--- config.mk ---
export PLATFORM = asap7
export DESIGN_NAME = gcd_host
export DESIGN_NICKNAME = d
export VERILOG_FILES = /design/src/rtl/gcd_host.sv
export SDC_FILE = /design/constraint.sdc
export NUM_CORES = 1
export LEC_CHECK = 0
export ABC_CLOCK_PERIOD_IN_PS = 490
export BUFFER_PORTS_ARGS = -buffer_cell BUFx4_ASAP7_75t_R
export CAP_MARGIN = 10
export CORE_UTILIZATION = 50
export CORNER = TC
export CTS_CLUSTER_SIZE = 30
export DETAILED_ROUTE_END_ITERATION = 10
export GPL_ROUTABILITY_DRIVEN = 1
export HOLD_SLACK_MARGIN = 6.0
export PLACE_DENSITY = 0.72
export SYNTH_ARGS = -nofsm -noshare
export SYNTH_HDL_FRONTEND = slang
export SYNTH_SLANG_ARGS = --single-unit
--- constraint.sdc ---
# times in ps, capacitances in fF
create_clock -name clk -period 490 [get_ports clk]
set_input_delay 0 -clock clk [delete_from_list [all_inputs] [get_ports clk]]
set_output_delay 0 -clock clk [all_outputs]
set_load 5 [all_outputs]
--- src/rtl/gcd_host.sv ---
// -----------------------------------------------------------------------------
// gcd_host
//
// Self-test initiator for the gcd core's ld/rdy job protocol. It generates
// pseudo-random operand pairs from a 32-bit Galois LFSR, launches them one at
// a time with a single-cycle ld pulse, and collects each result on rdy. It
// keeps job counters and a running checksum of results, aborts a job that
// takes too long, and flags a result pulse that arrives while a job is still
// being launched.
//
// Parameters
//   WIDTH    operand/result width, 2..16
//   NJOBS    jobs per run, 1..65535
//   TIMEOUT  maximum WAIT cycles per job before the run aborts, >= 1
//   SEED     LFSR seed; 0 is replaced by 1 (the all-zero state is a lock-up)
//
// Ports
//   clk       in   1      clock, all state on the rising edge
//   reset     in   1      synchronous, active-low reset
//   start     in   1      level; begins a run when sampled in IDLE/DONE/TOUT
//   a         out  WIDTH  operand A, registered, valid with ld, held after
//   b         out  WIDTH  operand B, registered, valid with ld, held after
//   ld        out  1      one-cycle job launch pulse to the core
//   q         in   WIDTH  result from the core, valid with rdy
//   rdy       in   1      one-cycle result-valid pulse from the core
//   busy      out  1      a run is in progress (ISSUE or WAIT)
//   done      out  1      run completed all NJOBS jobs
//   timeout   out  1      run aborted on a job that exceeded TIMEOUT
//   err       out  1      sticky: rdy seen while a job was being launched
//   nld       out  16     jobs issued this run
//   nrdy      out  16     results accepted this run
//   checksum  out  16     sum of accepted results, zero-extended, mod 2^16
// -----------------------------------------------------------------------------
module gcd_host #(
    parameter int          WIDTH   = 8,
    parameter int          NJOBS   = 100,
    parameter int          TIMEOUT = 1023,
    parameter logic [31:0] SEED    = 32'hACE1_5EED
) (
    input  logic             clk,
    input  logic             reset,
    input  logic             start,
    output logic [WIDTH-1:0] a,
    output logic [WIDTH-1:0] b,
    output logic             ld,
    input  logic [WIDTH-1:0] q,
    input  logic             rdy,
    output logic             busy,
    output logic             done,
    output logic             timeout,
    output logic             err,
    output logic [15:0]      nld,
    output logic [15:0]      nrdy,
    output logic [15:0]      checksum
);

    // -------------------------------------------------------------------------
    // Constants
    // -------------------------------------------------------------------------
    localparam logic [2:0] S_IDLE  = 3'd0;
    localparam logic [2:0] S_ISSUE = 3'd1;
    localparam logic [2:0] S_WAIT  = 3'd2;
    localparam logic [2:0] S_DONE  = 3'd3;
    localparam logic [2:0] S_TOUT  = 3'd4;

    localparam logic [31:0] LFSR_MASK = 32'h8020_0003;
    localparam logic [31:0] SEED_EFF  = (SEED == 32'h0) ? 32'h1 : SEED;

    // The wait counter must be able to hold TIMEOUT itself (its value on the
    // cycle the state machine leaves for TOUT).
    localparam int              CNT_W     = $clog2(TIMEOUT + 1);
    localparam logic [CNT_W-1:0] WAIT_LAST = CNT_W'(TIMEOUT - 1);
    localparam logic [15:0]      NJOBS_16  = 16'(NJOBS);

    // -------------------------------------------------------------------------
    // State
    // -------------------------------------------------------------------------
    logic [2:0]       state;
    logic [2:0]       state_next;
    logic [31:0]      lfsr;
    logic [CNT_W-1:0] wait_cnt;

    // -------------------------------------------------------------------------
    // Operand generation
    // -------------------------------------------------------------------------
    logic [31:0]      lfsr_next;
    logic [WIDTH-1:0] raw_a;
    logic [WIDTH-1:0] raw_b;
    logic [WIDTH-1:0] opnd_a;
    logic [WIDTH-1:0] opnd_b;

    // Galois form, shifting right: the bit falling out of position 0 is fed
    // back into every tap of the mask.
    assign lfsr_next = {1'b0, lfsr[31:1]} ^ (lfsr[0] ? LFSR_MASK : 32'h0);

    assign raw_a = lfsr[WIDTH-1:0];
    assign raw_b = lfsr[16+WIDTH-1:16];

    // The core must never see a zero operand.
    assign opnd_a = (raw_a == '0) ? WIDTH'(1) : raw_a;
    assign opnd_b = (raw_b == '0) ? WIDTH'(1) : raw_b;

    // -------------------------------------------------------------------------
    // Control decode
    // -------------------------------------------------------------------------
    logic        launch;
    logic        restart;
    logic [15:0] nrdy_inc;
    logic        last_job;

    assign nrdy_inc = nrdy + 16'd1;
    assign last_job = (nrdy_inc == NJOBS_16);

    // A run restarted from DONE/TOUT starts with clean counters; from IDLE
    // they are already zero because IDLE is only reachable through reset.
    assign restart = start && ((state == S_DONE) || (state == S_TOUT));

    // ISSUE never lasts more than one cycle, so entering it is a launch.
    assign launch = (state_next == S_ISSUE);

    // NOTE: every signal assigned in an always_comb block receives a default
    // on entry, so no path through the case can leave it unassigned and infer
    // a latch.
    always_comb begin
        state_next = state;
        case (state)
            S_IDLE: begin
                if (start) state_next = S_ISSUE;
            end
            S_ISSUE: begin
                state_next = S_WAIT;
            end
            S_WAIT: begin
                // A result on the last permitted WAIT cycle still wins over
                // the timeout.
                if (rdy) begin
                    state_next = last_job ? S_DONE : S_ISSUE;
                end else if (wait_cnt == WAIT_LAST) begin
                    state_next = S_TOUT;
                end
            end
            S_DONE, S_TOUT: begin
                if (start) state_next = S_ISSUE;
            end
            default: begin
                state_next = S_IDLE;
            end
        endcase
    end

    // -------------------------------------------------------------------------
    // Registers
    // -------------------------------------------------------------------------
    // NOTE: all state here is updated with non-blocking assignments so every
    // register samples the pre-edge value of every other register, regardless
    // of the order of statements in the block.
    always_ff @(posedge clk) begin
        if (!reset) begin
            state    <= S_IDLE;
            lfsr     <= SEED_EFF;
            wait_cnt <= '0;
            a        <= '0;
            b        <= '0;
            err      <= 1'b0;
            nld      <= 16'd0;
            nrdy     <= 16'd0;
            checksum <= 16'd0;
        end else begin
            state <= state_next;

            // Operands are captured on the edge into ISSUE so they are stable
            // for the whole ld cycle and held until the next launch.
            if (launch) begin
                a <= opnd_a;
                b <= opnd_b;
            end

            if (restart) begin
                err      <= 1'b0;
                nld      <= 16'd0;
                nrdy     <= 16'd0;
                checksum <= 16'd0;
            end

            case (state)
                S_ISSUE: begin
                    lfsr     <= lfsr_next;
                    nld      <= nld + 16'd1;
                    wait_cnt <= '0;
                    // A result during launch cannot belong to this job and
                    // the previous one has already been retired; flag it and
                    // drop q.
                    if (rdy) err <= 1'b1;
                end
                S_WAIT: begin
                    if (rdy) begin
                        nrdy     <= nrdy_inc;
                        checksum <= checksum + 16'(q);
                    end else begin
                        wait_cnt <= wait_cnt + CNT_W'(1);
                    end
                end
                default: begin
                end
            endcase
        end
    end

    // -------------------------------------------------------------------------
    // Outputs decoded from the registered state
    // -------------------------------------------------------------------------
    assign ld      = (state == S_ISSUE);
    assign busy    = (state == S_ISSUE) || (state == S_WAIT);
    assign done    = (state == S_DONE);
    assign timeout = (state == S_TOUT);

endmodule

# Word level (Yosys, flattened, before mapping)

Index checks and enable logic that the tools add are counted.

Word-level logic and storage cells: 53
Input port bits: 12
Bits in registers: 110
Output and inout port bits: 69

Add/subtract/negate cells: 4
Muxes and demuxes: 21
Reduce and logical (&&, ||, !) cells: 10
Bitwise gates (word level): 1
Equal/unequal tests: 8

Operators by type and width:

| kind                                                                    | number |
|---|---|
| 16-bit 2-to-1 mux                                                       | 8 |
| 16-bit by 1-bit adder with 16-bit output (second input constant)        | 2 |
| 32-bit 2-to-1 mux                                                       | 1 |
| 31-bit by 32-bit XOR with 32-bit output                                 | 1 |
| 10-bit case mux with 2 select lines                                     | 1 |
| 16-bit by 8-bit adder with 16-bit output                                | 1 |
| 16-bit by 7-bit equality test with 1-bit output (second input constant) | 1 |
| 8-bit logical NOT                                                       | 2 |
| 8-bit 2-to-1 mux                                                        | 2 |
| 10-bit by 1-bit adder with 10-bit output (second input constant)        | 1 |
| 10-bit equality test (second input constant)                            | 1 |
| 10-bit 2-to-1 mux                                                       | 1 |
| 3-bit 2-to-1 mux                                                        | 3 |
| 3-bit case mux with 3 select lines                                      | 1 |
| 3-bit by 1-bit equality test with 1-bit output (second input constant)  | 2 |
| 3-bit by 2-bit equality test with 1-bit output (second input constant)  | 2 |
| 2-bit nonzero test                                                      | 2 |
| 3-bit equality test (second input constant)                             | 1 |
| 3-bit logical NOT                                                       | 1 |
| 1-bit 2-to-1 mux                                                        | 3 |
| 3-bit OR reduction                                                      | 1 |
| 1-bit logical OR                                                        | 2 |
| 2-bit 2-to-1 mux                                                        | 1 |
| 2-bit inequality test (second input constant)                           | 1 |
| 2 further kinds                                                         | 2 |

# Depth between registers and ports, before layout

Gate-level depths: netlist of the first run.

Depth in word-level cells: 6
Depth in mapped cells: 11
Depth with buffers taken out: 11

# Least setup slack after synthesis of the first run

OpenSTA, ideal clock, no wires.

Path kind: reg-to-reg
Start: reg nrdy[2]
End: reg a[4]
Buffers on the path: 3
Arrival time: 419.7 ps
Clock period less this slack: 439.9 ps
Required time: 469.8 ps
Cell stages (with the launch flop): 12
Setup time: 20.2 ps
Path slack: 50.1 ps
Cell sequence: DFFHQNx1 > OR5x1 > BUFx6f > OR4x2 > OR3x1 > AO222x2 > OR5x1 > AND3x1 > BUFx6f > BUFx6f > NAND2x1 > OA211x2

Longest elaborated chain between the ends: 6

Ends and longest elaborated chain:

| element                                         | line | source |
|---|---|---|
| start: declaration                              | 53   | `output logic [15:0] nrdy,` |
| start signal: assignment                        | 197  | `nrdy <= nrdy_inc;` |
| 16-bit by 1-bit adder with 16-bit output        | 111  | `assign nrdy_inc = nrdy + 16'd1;` |
| 16-bit by 7-bit equality test with 1-bit output | 112  | `assign last_job = (nrdy_inc == NJOBS_16);` |
| 2-bit 2-to-1 mux                                | 137  | `state_next = last_job ? S_DONE : S_ISSUE;` |
| 3-bit 2-to-1 mux                                | 136  | `if (rdy) begin` |
| 3-bit case mux with 3 select lines              | 126  | `case (state)` |
| 3-bit by 1-bit equality test with 1-bit output  | 119  | `assign launch = (state_next == S_ISSUE);` |
| end signal: assignment                          | 174  | `a <= opnd_a;` |
| end: declaration                                | 43   | `output logic [WIDTH-1:0] a,` |

No other way between the ends.
A chain may end at the register's enable or synchronous reset.

# Worst setup path after layout of the first run

Start: reg nrdy[3]
End: reg b[7]

Longest elaborated chain between the ends: 6

Ends and longest elaborated chain:

| element                                         | line | source |
|---|---|---|
| 16-bit by 1-bit adder with 16-bit output        | 111  |  |
| 16-bit by 7-bit equality test with 1-bit output | 112  |  |
| 2-bit 2-to-1 mux                                | 137  |  |
| 3-bit 2-to-1 mux                                | 136  |  |
| 3-bit case mux with 3 select lines              | 126  |  |
| 3-bit by 1-bit equality test with 1-bit output  | 119  |  |
| end signal: assignment                          | 175  | `b <= opnd_b;` |
| end: declaration                                | 44   | `output logic [WIDTH-1:0] b,` |

No other way between the ends.

==> results of run 1 <==
## final timing paths
check / to / slack (ps)
max: b[7] / 16
min reg2reg: wait_cnt[3] / 66
max reg2reg: b[7] / 16
min: checksum[0] / 8
## power groups by stage
stage	logic [mW]	registers, mW	clock network [mW]
final	0.0935	0.292	0.178
after global routing	0.0981	0.293	0.188
after CTS	0.0942	0.292	0.179
after detailed placement	0.0921	0.304	0
after global placement	0.0910	0.303	0
after floorplan	0.0766	0.302	0
## Yosys cell counts, drive strengths merged, types with 6 or more instances
cell	count
DFFHQN	110
INV	96
NAND2	84
AO21	48
OA211	44
AND3	42
BUF	40
OR3	37
OA21	30
AND2	24
NOR2	20
OAI21	17
OR2	15
OR4	15
AND4	13
XNOR2	12
AOI21	6
## per-stage QoR
step           utilization  total power [mW]  setup slack, ps
5_1_grt              0.587             0.578             3.53
3_5_place_dp         0.565             0.396             21.6
4_1_cts              0.587             0.565             19.3
2_1_floorplan            -             0.379             50.1
3_3_place_gp         0.565             0.394             28.4
6_report             0.587             0.563             16.5
## sequential cells by signal, indices dropped and copies added (netlist names), 3 cells and up
signal	count
state	3
b	8
checksum	16
nrdy	16
a	8
lfsr	32
wait_cnt	10
nld	16
## repair_timing
action | 4_1_cts | 5_1_grt
hold buffers | 15 | 0
endpoints found under the hold margin | 22 | 0
resized for setup | 0 | 0
## final cells by class
cell class              instances  area [um^2]
multi-input cells             441         44.3
repair buffers                108         10.4
inverters                      96         4.20
clock inverters                 5        0.729
clock buffers                  11         1.79
fillers                       860         67.6
flip-flops and latches        110         32.1
well taps                      94         2.74
## metal layers
metal  vias up  track usage  routed length, um
M7           -            0                  0
M6           0            0                  0
M5           0       0.0265                 43
M4          50       0.0251                130
M3         315        0.171                782
M2        3298        0.194                629
M1        2475            -                  -
## critical path: cells and delay by family (launching register included)
kind / cells / cell delay (ps)
DFF: 1 / 67
AOI/OAI and AO/OA: 2 / 75
buffers and inverters: 2 / 75
and+or+nand+nor: 5 / 239
## logic make-up (layout without fill, tap and decap cells)
| family | count (synthesis) | after routing | synth area share |
|---|---|---|---|
| AOI/OAI and AO/OA | 162 | 162 | 0.208 |
| DFF | 110 | 110 | 0.382 |
| and+or+nand+nor | 258 | 258 | 0.280 |
| adders and majority gates | 4 | 4 | 0.00713 |
| xor gates and xnor gates | 17 | 17 | 0.0325 |
| buffers and inverters | 136 | 220 | 0.0899 |
==> metrics.log, run 1 <==
INFO  metric internal_power = 0.404 mW
INFO  metric setup.worst_path.start_class = register
INFO  metric clock-root-buffer = BUFx4_ASAP7_75t_R
INFO  metric criticalPathCategory = reg2reg
INFO  metric holdWs = 8.32 ps
INFO  metric postSynthRegisterBits = 110
INFO  metric ys_warn_count = 1
INFO  metric global_route.usage.total = 0.0857
INFO  metric syn-num-nets = 700
INFO  metric placed_cells = 834
INFO  metric layout-drive-gt1-share = 0.341
INFO  metric most-common-layout-cells = DFFHQNx1_ASAP7_75t_R (110), INVx1_ASAP7_75t_R (96), BUFx4_ASAP7_75t_R (89), NAND2x1_ASAP7_75t_R (84), AO21x1_ASAP7_75t_R (48)
INFO  metric floorplan.initialDensity = 0.512
INFO  metric clock_power_share = 0.316
INFO  metric cts_max_path_buffers = 2
INFO  metric total_leakage_power = 96.6 nW
INFO  metric period_minus_slack = 474 ps
INFO  metric timing_worst_slew_pin_value = 172 ps
INFO  metric power_per_cell_area = 5850 nW/um^2
INFO  metric fp.dieW = 15.0 um
INFO  metric avgViaCountPerCell = 7.10
INFO  metric clkSlewWorstSetupHoldPaths = 33 ps
INFO  metric cts_num_sinks = 110
INFO  metric worst_flop_to_flop_path_startpoint = nrdy[3]
INFO  metric timing.final.hold_violations = 0
INFO  metric p_seq_frac = 0.518
INFO  metric height_of_the_die = 15.0 um
INFO  metric arrival = 530 ps
INFO  metric detail_route.drc_violations = 0
INFO  metric globalplace.congestion = 0.566
INFO  metric ir_drop = 2040 uV
INFO  metric die_area = 224 um^2
INFO  metric ioPinCount = 81
INFO  metric cts_tree = done
INFO  metric avgSynthCellArea = 0.122 um^2
INFO  metric dr_total_vias = 6138
INFO  metric detailed_place_hpwl = 1120 um
INFO  metric layout.cells.most_common = DFFHQNx1_ASAP7_75t_R
INFO  metric clock_skew = 5.52 ps
INFO  metric grt_first_pass_wirelength = 2580 um
INFO  metric count_of_standard_cell_rows = 47
INFO  metric worstSetupStartpoint = nrdy[3]
INFO  metric sw_frac_of_total = 0.283
INFO  metric net-switching-power = 0.159 mW
INFO  metric max_freq = 2.11 GHz
INFO  metric timing.critical_path.fanout_max = 11
INFO  metric synthToLayoutAreaGrowth = 14.7%
INFO  metric drt_iter0_drc = 154
INFO  metric postSynthCellCount = 687
INFO  metric synth_top_cells_by_area = DFFHQNx1_ASAP7_75t_R (38%), NAND2x1_ASAP7_75t_R (8.8%), OA211x2_ASAP7_75t_R (6.1%), AO21x1_ASAP7_75t_R (5.0%), INVx1_ASAP7_75t_R (5.0%)
INFO  metric cts_setup_buffers = 0
INFO  metric timing.critical_path.slowest_stage_cell = DFFHQNx1_ASAP7_75t_R
INFO  metric critical-path-max-stage-delay = 67 ps
INFO  metric worstPathCellList = OR5x1 -> BUFx3 -> OR5x1 -> AO222x2 -> OR5x1 -> AND3x1 -> BUFx3 -> NAND2x1 -> OA211x2
INFO  metric cts_inserted_buffers = 9
INFO  metric max_slew_headroom = 0.463
INFO  metric design_area = 96.2 um^2
INFO  metric path_common_cell = OR5x1_ASAP7_75t_R
INFO  metric ant_nets = 0
INFO  metric core-area = 164 um^2
INFO  metric post-route-period-util = 0.966
INFO  metric synth_largest_area_cell = DFFHQNx1_ASAP7_75t_R
INFO  metric port_buffers = 80
INFO  metric combinationalPowerShare = 0.166
INFO  metric synthDominantCellAreaShare = 0.382
INFO  metric number_of_global_route_vias_before_repair = 5674
INFO  metric worstHoldStart = q[0]
INFO  metric final-max-slew-violation-count = 0
INFO  metric yosysSeqAreaShare = 0.382
INFO  metric clk-insertion-delay-late = 70 ps
INFO  metric h-tree-depth = 3
INFO  metric finalNonFillerCells = 865
INFO  metric crit_path_end_kind = register
INFO  metric rr_worst_depth = 9
INFO  metric postSynth.asyncResetShare = 0
INFO  metric worst_hold_path_type = in2reg
INFO  metric first_pass_iters = 4
INFO  metric syn_area = 83.9 um^2
INFO  metric drt_wl_total = 1590 um
INFO  metric synthDistinctLibCells = 36
INFO  metric synth-main-ff-cell = DFFHQNx1_ASAP7_75t_R
INFO  metric min_delay_path_depth = 5
INFO  metric grt_max_degree = 83
INFO  metric postPlaceCellArea = 92.6 um^2
INFO  metric fin_setup_tns = 0 ps
INFO  metric cp.required = 547 ps
INFO  metric rsz_0062_raised_after_global_routing = false
INFO  metric timing.max_cap.violations = 0
INFO  metric final-setup-viol-count = 0
INFO  metric routed_wire_length_per_instance = 1.83 um
INFO  metric global_route.overflow_total = 0
INFO  metric design.final.nets = 779
INFO  metric outcome = finished, final reports clean
INFO  metric diodes = 0
No activity file was read; power rests on OpenSTA's default activity.
==> inputs of run 2 (changes only) <==
- ABC_CLOCK_PERIOD_IN_PS: 490 -> 524
- clock period: 490 -> 524 ps (I/O delays scaled with it)
==> run 2 against run 1 <==
Net effect: critical path depth did not move; clock-buffer cell count rose by 1; combinational power fell by 6.2%; largest cell class unchanged; critical path type unchanged; non-clock buffer count fell by 4.
==> metrics.log, run 2 (same netlist as run 1, synthesis figures left out) <==
INFO  metric outcome = finished, final reports clean
INFO  metric core-area = 164 um^2 (unchanged)
INFO  metric detailed_place_hpwl = 1110 um (-0.52%)
INFO  metric grt_first_pass_wirelength = 2570 um (-0.58%)
INFO  metric pre_cts_ws = 56.2 ps (+34.6 ps)
INFO  metric first_pass_iters = 6 (+2)
INFO  metric worst_flop_to_flop_path_startpoint = nrdy[2]
INFO  metric drt_iter0_drc = 182 (+18%)
INFO  metric clk-insertion-delay-late = 69 ps (about the same)
INFO  metric cp.required = 578 ps (+32 ps)
INFO  metric layout.cells.most_common = DFFHQNx1_ASAP7_75t_R
INFO  metric cts_repair_resize_count = 0 (unchanged)
INFO  metric max_slew_headroom = 0.396 (-0.0678)
INFO  metric worst_hold_path_type = in2reg
INFO  metric critPathTopFamily = simple AND/OR/NAND/NOR gates
INFO  metric design_area = 95.6 um^2 (-0.58%)
INFO  metric period_minus_slack = 471 ps (-2.16 ps)
INFO  metric layout-drive-gt1-share = 0.338 (-0.00344)
INFO  metric worstPathCellList = OR5x1 -> OR4x2 -> OR3x1 -> AO222x2 -> OR5x1 -> AND3x1 -> BUFx3 -> NAND2x1 -> OA211x2
INFO  metric multi_input_gate_area = 44.3 um^2 (unchanged)
INFO  metric final_core_utilization = 0.584 (-0.00338)
INFO  metric arrival = 526 ps (-4 ps)
INFO  metric nFillCells = 822 (-4.4%)
INFO  metric avgViaCountPerCell = 7.04 (-0.84%)
INFO  metric cts_inserted_buffers = 9 (unchanged)
INFO  metric dr_total_vias = 6058 (-1.3%)
INFO  metric count_of_standard_cell_rows = 47 (unchanged)
INFO  metric grt_max_degree = 83 (unchanged)
INFO  metric routed_wire_length_per_instance = 1.82 um (-0.93%)
INFO  metric reg2reg_to = a[2]
INFO  metric drt_wl_total = 1560 um (-1.4%)
INFO  metric design.final.nets = 775 (-0.51%)
INFO  metric timing.final.hold_violations = 0 (unchanged)
INFO  metric rsz_0062_raised_after_global_routing = false
INFO  metric timing.max_cap.violations = 0 (unchanged)
INFO  metric min_delay_path_depth = 5 (unchanged)
INFO  metric ant_nets = 0 (unchanged)
INFO  metric detail_route.drc_violations = 0 (unchanged)
INFO  metric ir_drop = 1560 uV (-24%)
INFO  metric most-common-layout-cells = DFFHQNx1_ASAP7_75t_R (110), INVx1_ASAP7_75t_R (96), BUFx4_ASAP7_75t_R (89), NAND2x1_ASAP7_75t_R (84), AO21x1_ASAP7_75t_R (48)
INFO  metric diodes = 0 (unchanged)
INFO  metric worst-r2r-setup-slack = 53 ps (+36 ps)
INFO  metric globalplace.congestion = 0.579 (+2.4%)
INFO  metric post-route-period-util = 0.900 (-0.0668)
INFO  metric setup.worst_path.start_class = register
INFO  metric timing.critical_path.slowest_stage_cell = DFFHQNx1_ASAP7_75t_R
INFO  metric final-setup-viol-count = 0 (unchanged)
INFO  metric p_total = 0.524 mW (-7.0%)
INFO  metric crit_path_end_kind = register
INFO  metric fp.dieW = 15.0 um (unchanged)
INFO  metric global_route.overflow_total = 0 (unchanged)
INFO  metric ioPinCount = 81 (unchanged)
INFO  metric criticalPathCategory = reg2reg
INFO  metric cts_tree = done
INFO  metric die_area = 224 um^2 (unchanged)
INFO  metric clock-root-buffer = BUFx4_ASAP7_75t_R
INFO  metric clkSlewWorstSetupHoldPaths = 32 ps (about the same)
INFO  metric cts_max_path_buffers = 2 (unchanged)
INFO  metric post-route-worst-setup-slack = 52.6 ps (+36.2 ps)
INFO  metric postPlaceCellArea = 92.4 um^2 (-0.19%)
INFO  metric global_route.usage.total = 0.0850 (-0.000691)
INFO  metric path_common_cell = OR5x1_ASAP7_75t_R
INFO  metric register_with_the_most_flip_flops = lfsr
INFO  metric register_area = 32.1 um^2 (unchanged)
INFO  metric final-max-slew-violation-count = 0 (unchanged)
INFO  metric power_per_cell_area = 5480 nW/um^2 (-6.4%)
INFO  metric height_of_the_die = 15.0 um (unchanged)
INFO  metric critical-path-max-stage-delay = 70 ps (+3 ps)
INFO  metric cts_num_sinks = 110 (unchanged)
INFO  metric cp.buffers_inverters = 1 (-1)
INFO  metric clock_skew = 5.98 ps (+0.457 ps)
INFO  metric total_leakage_power = 95.9 nW (-0.70%)
INFO  metric port_buffers = 80 (unchanged)
INFO  metric largest_register_ffs = 32 (unchanged)
INFO  metric h-tree-depth = 3 (unchanged)
INFO  metric number_of_global_route_vias_before_repair = 5745 (+1.3%)
INFO  metric floorplan.initialDensity = 0.512 (unchanged)
INFO  metric fin_setup_tns = 0 ps (unchanged)
INFO  metric timing_worst_slew_pin_value = 193 ps (+21.7 ps)
INFO  metric max_freq = 2.12 GHz (+0.46%)
INFO  metric rr_worst_depth = 9 (unchanged)
INFO  metric timing.critical_path.fanout_max = 10 (-1)
INFO  metric worstHoldStart = q[7]
INFO  metric drt-m2-wl = 594 um (-5.6%)
INFO  metric detailroute.wirelength.m3 = 786 um (+0.51%)
INFO  metric m4_wirelength = 131 um (+0.77%)
INFO  metric synthToLayoutAreaGrowth = 14.0%
INFO  metric hold_path_end = checksum[7]
## run 2: final cells by class
cell class,instances,area share
clock buffer,12,0.0200
clock inverter,4,0.00396
inverter,96,0.0439
multi-input combinational,441,0.463
sequential,110,0.335
tap,94,0.0287
timing repair buffer,104,0.105
## run 2: metal layers
layer / vias to the layer above / GRT usage / part of all wire
M3: 303 / 0.177 / 0.50
M4: 54 / 0.0270 / 0.084
M2: 3234 / 0.180 / 0.38
M5: 0 / 0.0298 / 0.033
M7: - / 0 / 0
M6: 0 / 0 / 0
M1: 2467 / - / -
## run 2: worst register-to-register path: stages, from the launching register on
cell,delay [ps]
DFFHQNx1_ASAP7_75t_R,70
OR5x1_ASAP7_75t_R,59
OR4x2_ASAP7_75t_R,57
OR3x1_ASAP7_75t_R,42
AO222x2_ASAP7_75t_R,45
OR5x1_ASAP7_75t_R,51
AND3x1_ASAP7_75t_R,48
BUFx3_ASAP7_75t_R,45
NAND2x1_ASAP7_75t_R,13
OA211x2_ASAP7_75t_R,28
## run 2: how the worst max path moves through the flow
| stage | start | endpoint | slack (ps) | cells after the start |
|---|---|---|---|---|
| final | nrdy[2] | a[2] | 53 | 9 |
| after global routing | nrdy[2] | a[2] | 38 | 9 |
| after CTS | nrdy[2] | a[2] | 54 | 9 |
| after detailed placement | nrdy[2] | a[2] | 56 | 9 |
| after global placement | nrdy[2] | a[7] | 62 | 9 |
| after floorplan | nrdy[2] | a[4] | 84 | 11 |
## run 2: stage by stage
stage | instances | hold slack, ps
after floorplan | 687 | 8.61
after global placement | 832 | 38.7
after detailed placement | 832 | 38.4
after CTS | 861 | 6.33
after global routing | 861 | 6.31
final | 861 | 8.85
## run 2: power by group
part / total (mW) / switching [mW] / internal [mW]
registers: 0.273 / 0.00885 / 0.264
logic: 0.0877 / 0.0492 / 0.0384
clock network: 0.163 / 0.0866 / 0.0768
total: 0.524 / 0.145 / 0.379
## run 2: timing repair
action / in CTS / in global routing
hold buffers: 13 / 0
setup buffers: 0 / 0
hold endpoints to repair: 15 / 0
==> inputs of run 3 (changes only) <==
==> constraint.sdc (replaced) <==
# times in ps, capacitances in fF
create_clock -name clk -period 524 [get_ports clk]
set_input_delay 78.6 -clock clk [delete_from_list [all_inputs] [get_ports clk]]
set_output_delay 78.6 -clock clk [all_outputs]
set_load 5 [all_outputs]
==> run 3 against run 2 <==
Net effect: die area unchanged; sequential cell count stayed put; non-clock buffer count is 14 lower; worst setup slack worse by 1.3 ps; combinational power fell by 2%; clock-buffer cell count increased by 2; clock power grew 9.8%; cell count is 1.6% lower; via count is 0.43% higher; critical endpoint is now b[6]; largest cell class unchanged.
==> metrics.log, run 3 (same netlist as run 1, synthesis figures left out) <==
INFO  metric outcome = finished, final reports clean
INFO  metric h-tree-depth = 3 (unchanged)
INFO  metric timing.critical_path.fanout_max = 10 (unchanged)
INFO  metric fin_setup_tns = 0 ps (unchanged)
INFO  metric synthToLayoutAreaGrowth = 13.2%
INFO  metric dr_total_vias = 6084 (+0.43%)
INFO  metric ir_drop = 2340 uV (+51%)
INFO  metric clk-insertion-delay-late = 68 ps (about the same)
INFO  metric cts_setup_buffers = 0 (unchanged)
INFO  metric period_minus_slack = 473 ps (+1.33 ps)
INFO  metric drt_iter0_drc = 153 (-16%)
INFO  metric die_area = 224 um^2 (unchanged)
INFO  metric worst_hold_path_type = in2reg
INFO  metric clkSlewWorstSetupHoldPaths = 32 ps (about the same)
INFO  metric diodes = 0 (unchanged)
INFO  metric drt-m2-wl = 590 um (-0.67%)
INFO  metric grt_max_degree = 83 (unchanged)
INFO  metric height_of_the_die = 15.0 um (unchanged)
INFO  metric grt_first_pass_wirelength = 2570 um (+0.12%)
INFO  metric cp.required = 578 ps (about the same)
INFO  metric cts_tree = done
INFO  metric setup.worst_path.start_class = register
INFO  metric routed_wire_length_per_instance = 1.87 um (+3.2%)
INFO  metric fp.dieW = 15.0 um (unchanged)
INFO  metric ctsHoldBuffers = 0 (-13)
INFO  metric detailed_place_hpwl = 1130 um (+1.9%)
INFO  metric power_per_cell_area = 5660 nW/um^2 (+3.3%)
INFO  metric floorplan.initialDensity = 0.512 (unchanged)
INFO  metric clock_skew = 5.51 ps (-0.465 ps)
INFO  metric cts_repair_resize_count = 0 (unchanged)
INFO  metric register_with_the_most_flip_flops = lfsr
INFO  metric rsz_0062_raised_after_global_routing = false
INFO  metric timing.max_cap.violations = 0 (unchanged)
INFO  metric ioPinCount = 81 (unchanged)
INFO  metric detailroute.wirelength.m3 = 805 um (+2.4%)
INFO  metric global_route.overflow_total = 0 (unchanged)
INFO  metric post-route-period-util = 0.902 (+0.00254)
INFO  metric timing.final.hold_violations = 0 (unchanged)
INFO  metric clock-root-buffer = BUFx4_ASAP7_75t_R
INFO  metric criticalPathCategory = reg2reg
INFO  metric final-max-slew-violation-count = 0 (unchanged)
INFO  metric design.final.nets = 761 (-1.8%)
INFO  metric first_pass_iters = 4 (-2)
INFO  metric cts_num_sinks = 110 (unchanged)
INFO  metric nFillCells = 860 (+4.6%)
INFO  metric global_route.usage.total = 0.0850 (about the same)
INFO  metric port_buffers = 80 (unchanged)
INFO  metric most-common-layout-cells = DFFHQNx1_ASAP7_75t_R (110), INVx1_ASAP7_75t_R (96), BUFx4_ASAP7_75t_R (89), NAND2x1_ASAP7_75t_R (84), AO21x1_ASAP7_75t_R (48)
INFO  metric number_of_global_route_vias_before_repair = 5799 (+0.94%)
INFO  metric max_slew_headroom = 0.500 (+0.104)
INFO  metric layout.cells.most_common = DFFHQNx1_ASAP7_75t_R
INFO  metric ant_nets = 0 (unchanged)
INFO  metric final-setup-viol-count = 0 (unchanged)
INFO  metric core-area = 164 um^2 (unchanged)
INFO  metric p_total = 0.537 mW (+2.6%)
INFO  metric arrival = 527 ps (about the same)
INFO  metric detail_route.drc_violations = 0 (unchanged)
INFO  metric max_freq = 2.12 GHz (-0.28%)
INFO  metric largest_register_ffs = 32 (unchanged)
INFO  metric finalNonFillerCells = 847 (-1.6%)
INFO  metric cts_inserted_buffers = 9 (unchanged)
INFO  metric layout-drive-gt1-share = 0.325 (-0.0123)
INFO  metric placed_cells = 831 (-0.12%)
INFO  metric crit_path_end_kind = register
INFO  metric count_of_standard_cell_rows = 47 (unchanged)
INFO  metric total_leakage_power = 95.5 nW (-0.46%)
INFO  metric avgViaCountPerCell = 7.18 (+2.1%)
INFO  metric globalplace.congestion = 0.569 (-1.8%)
INFO  metric drt_wl_total = 1590 um (+1.5%)
INFO  metric m4_wirelength = 136 um (+3.8%)
INFO  metric cts_max_path_buffers = 2 (unchanged)
INFO  metric timing_worst_slew_pin_value = 160 ps (-33.3 ps)
==> run 3: changes by cell type in the layout (fill, tap and decap cells not counted), sizes merged <==
cell	before	now
INV	100	98
BUF	116	104
==> run 3: where the power goes <==
part           internal, mW  total, mW  switching [mW]
Combinational        0.0369     0.0859          0.0489
Clock                0.0948      0.179          0.0838
Sequential            0.264      0.273         0.00889
Total                 0.396      0.537           0.142
==> run 3: per-layer routing <==
| metal | GRT usage | share of wire |
|---|---|---|
| M3 | 0.178 | 0.51 |
| M2 | 0.176 | 0.37 |
| M4 | 0.0270 | 0.086 |
| M7 | 0 | 0 |
| M6 | 0 | 0 |
| M5 | 0.0309 | 0.035 |
==> run 3: cell type report <==
class / instances / area [um^2] / area share
clock buffers: 14 / 2.42 / 0.0255
clock inverters: 2 / 0.146 / 0.00154
inverters: 96 / 4.20 / 0.0442
multi-input cells: 441 / 44.3 / 0.466
flip-flops and latches: 110 / 32.1 / 0.338
well taps: 94 / 2.74 / 0.0289
repair buffers: 90 / 9.10 / 0.0958
==> run 3: path summary, 6_finish.rpt <==
path	slack, ps	from	cells past startpoint	end
worst min-delay path	42	start	3	state[2]
worst max-delay path	51	nrdy[2]	10	b[6]
worst min register to register	67	wait_cnt[3]	2	wait_cnt[3]
worst max register to register	51	nrdy[2]	10	b[6]
==> run 3: critical path: stages, from the launching register on <==
cell and delay, ps:
DFFHQNx1_ASAP7_75t_R 71, OR5x1_ASAP7_75t_R 55, BUFx3_ASAP7_75t_R 29, OR3x1_ASAP7_75t_R 42, XNOR2x2_ASAP7_75t_R 31, OR4x1_ASAP7_75t_R 36
OR5x1_ASAP7_75t_R 55, AND3x1_ASAP7_75t_R 50, BUFx3_ASAP7_75t_R 44, NAND2x1_ASAP7_75t_R 13, OA211x2_ASAP7_75t_R 28
==> run 3: per-stage QoR <==
stage          utilization  cell area (um^2)  worst slack, ps  hold slack (ps)
6_report             0.580              94.9             51.3             42.0
5_1_grt              0.580              94.9             41.3             39.7
4_1_cts              0.580              94.9             54.3             40.4
3_5_place_dp         0.564              92.4             55.6             66.8
3_3_place_gp         0.564              92.4             60.1             66.5
2_1_floorplan            -              83.9             84.1             64.7
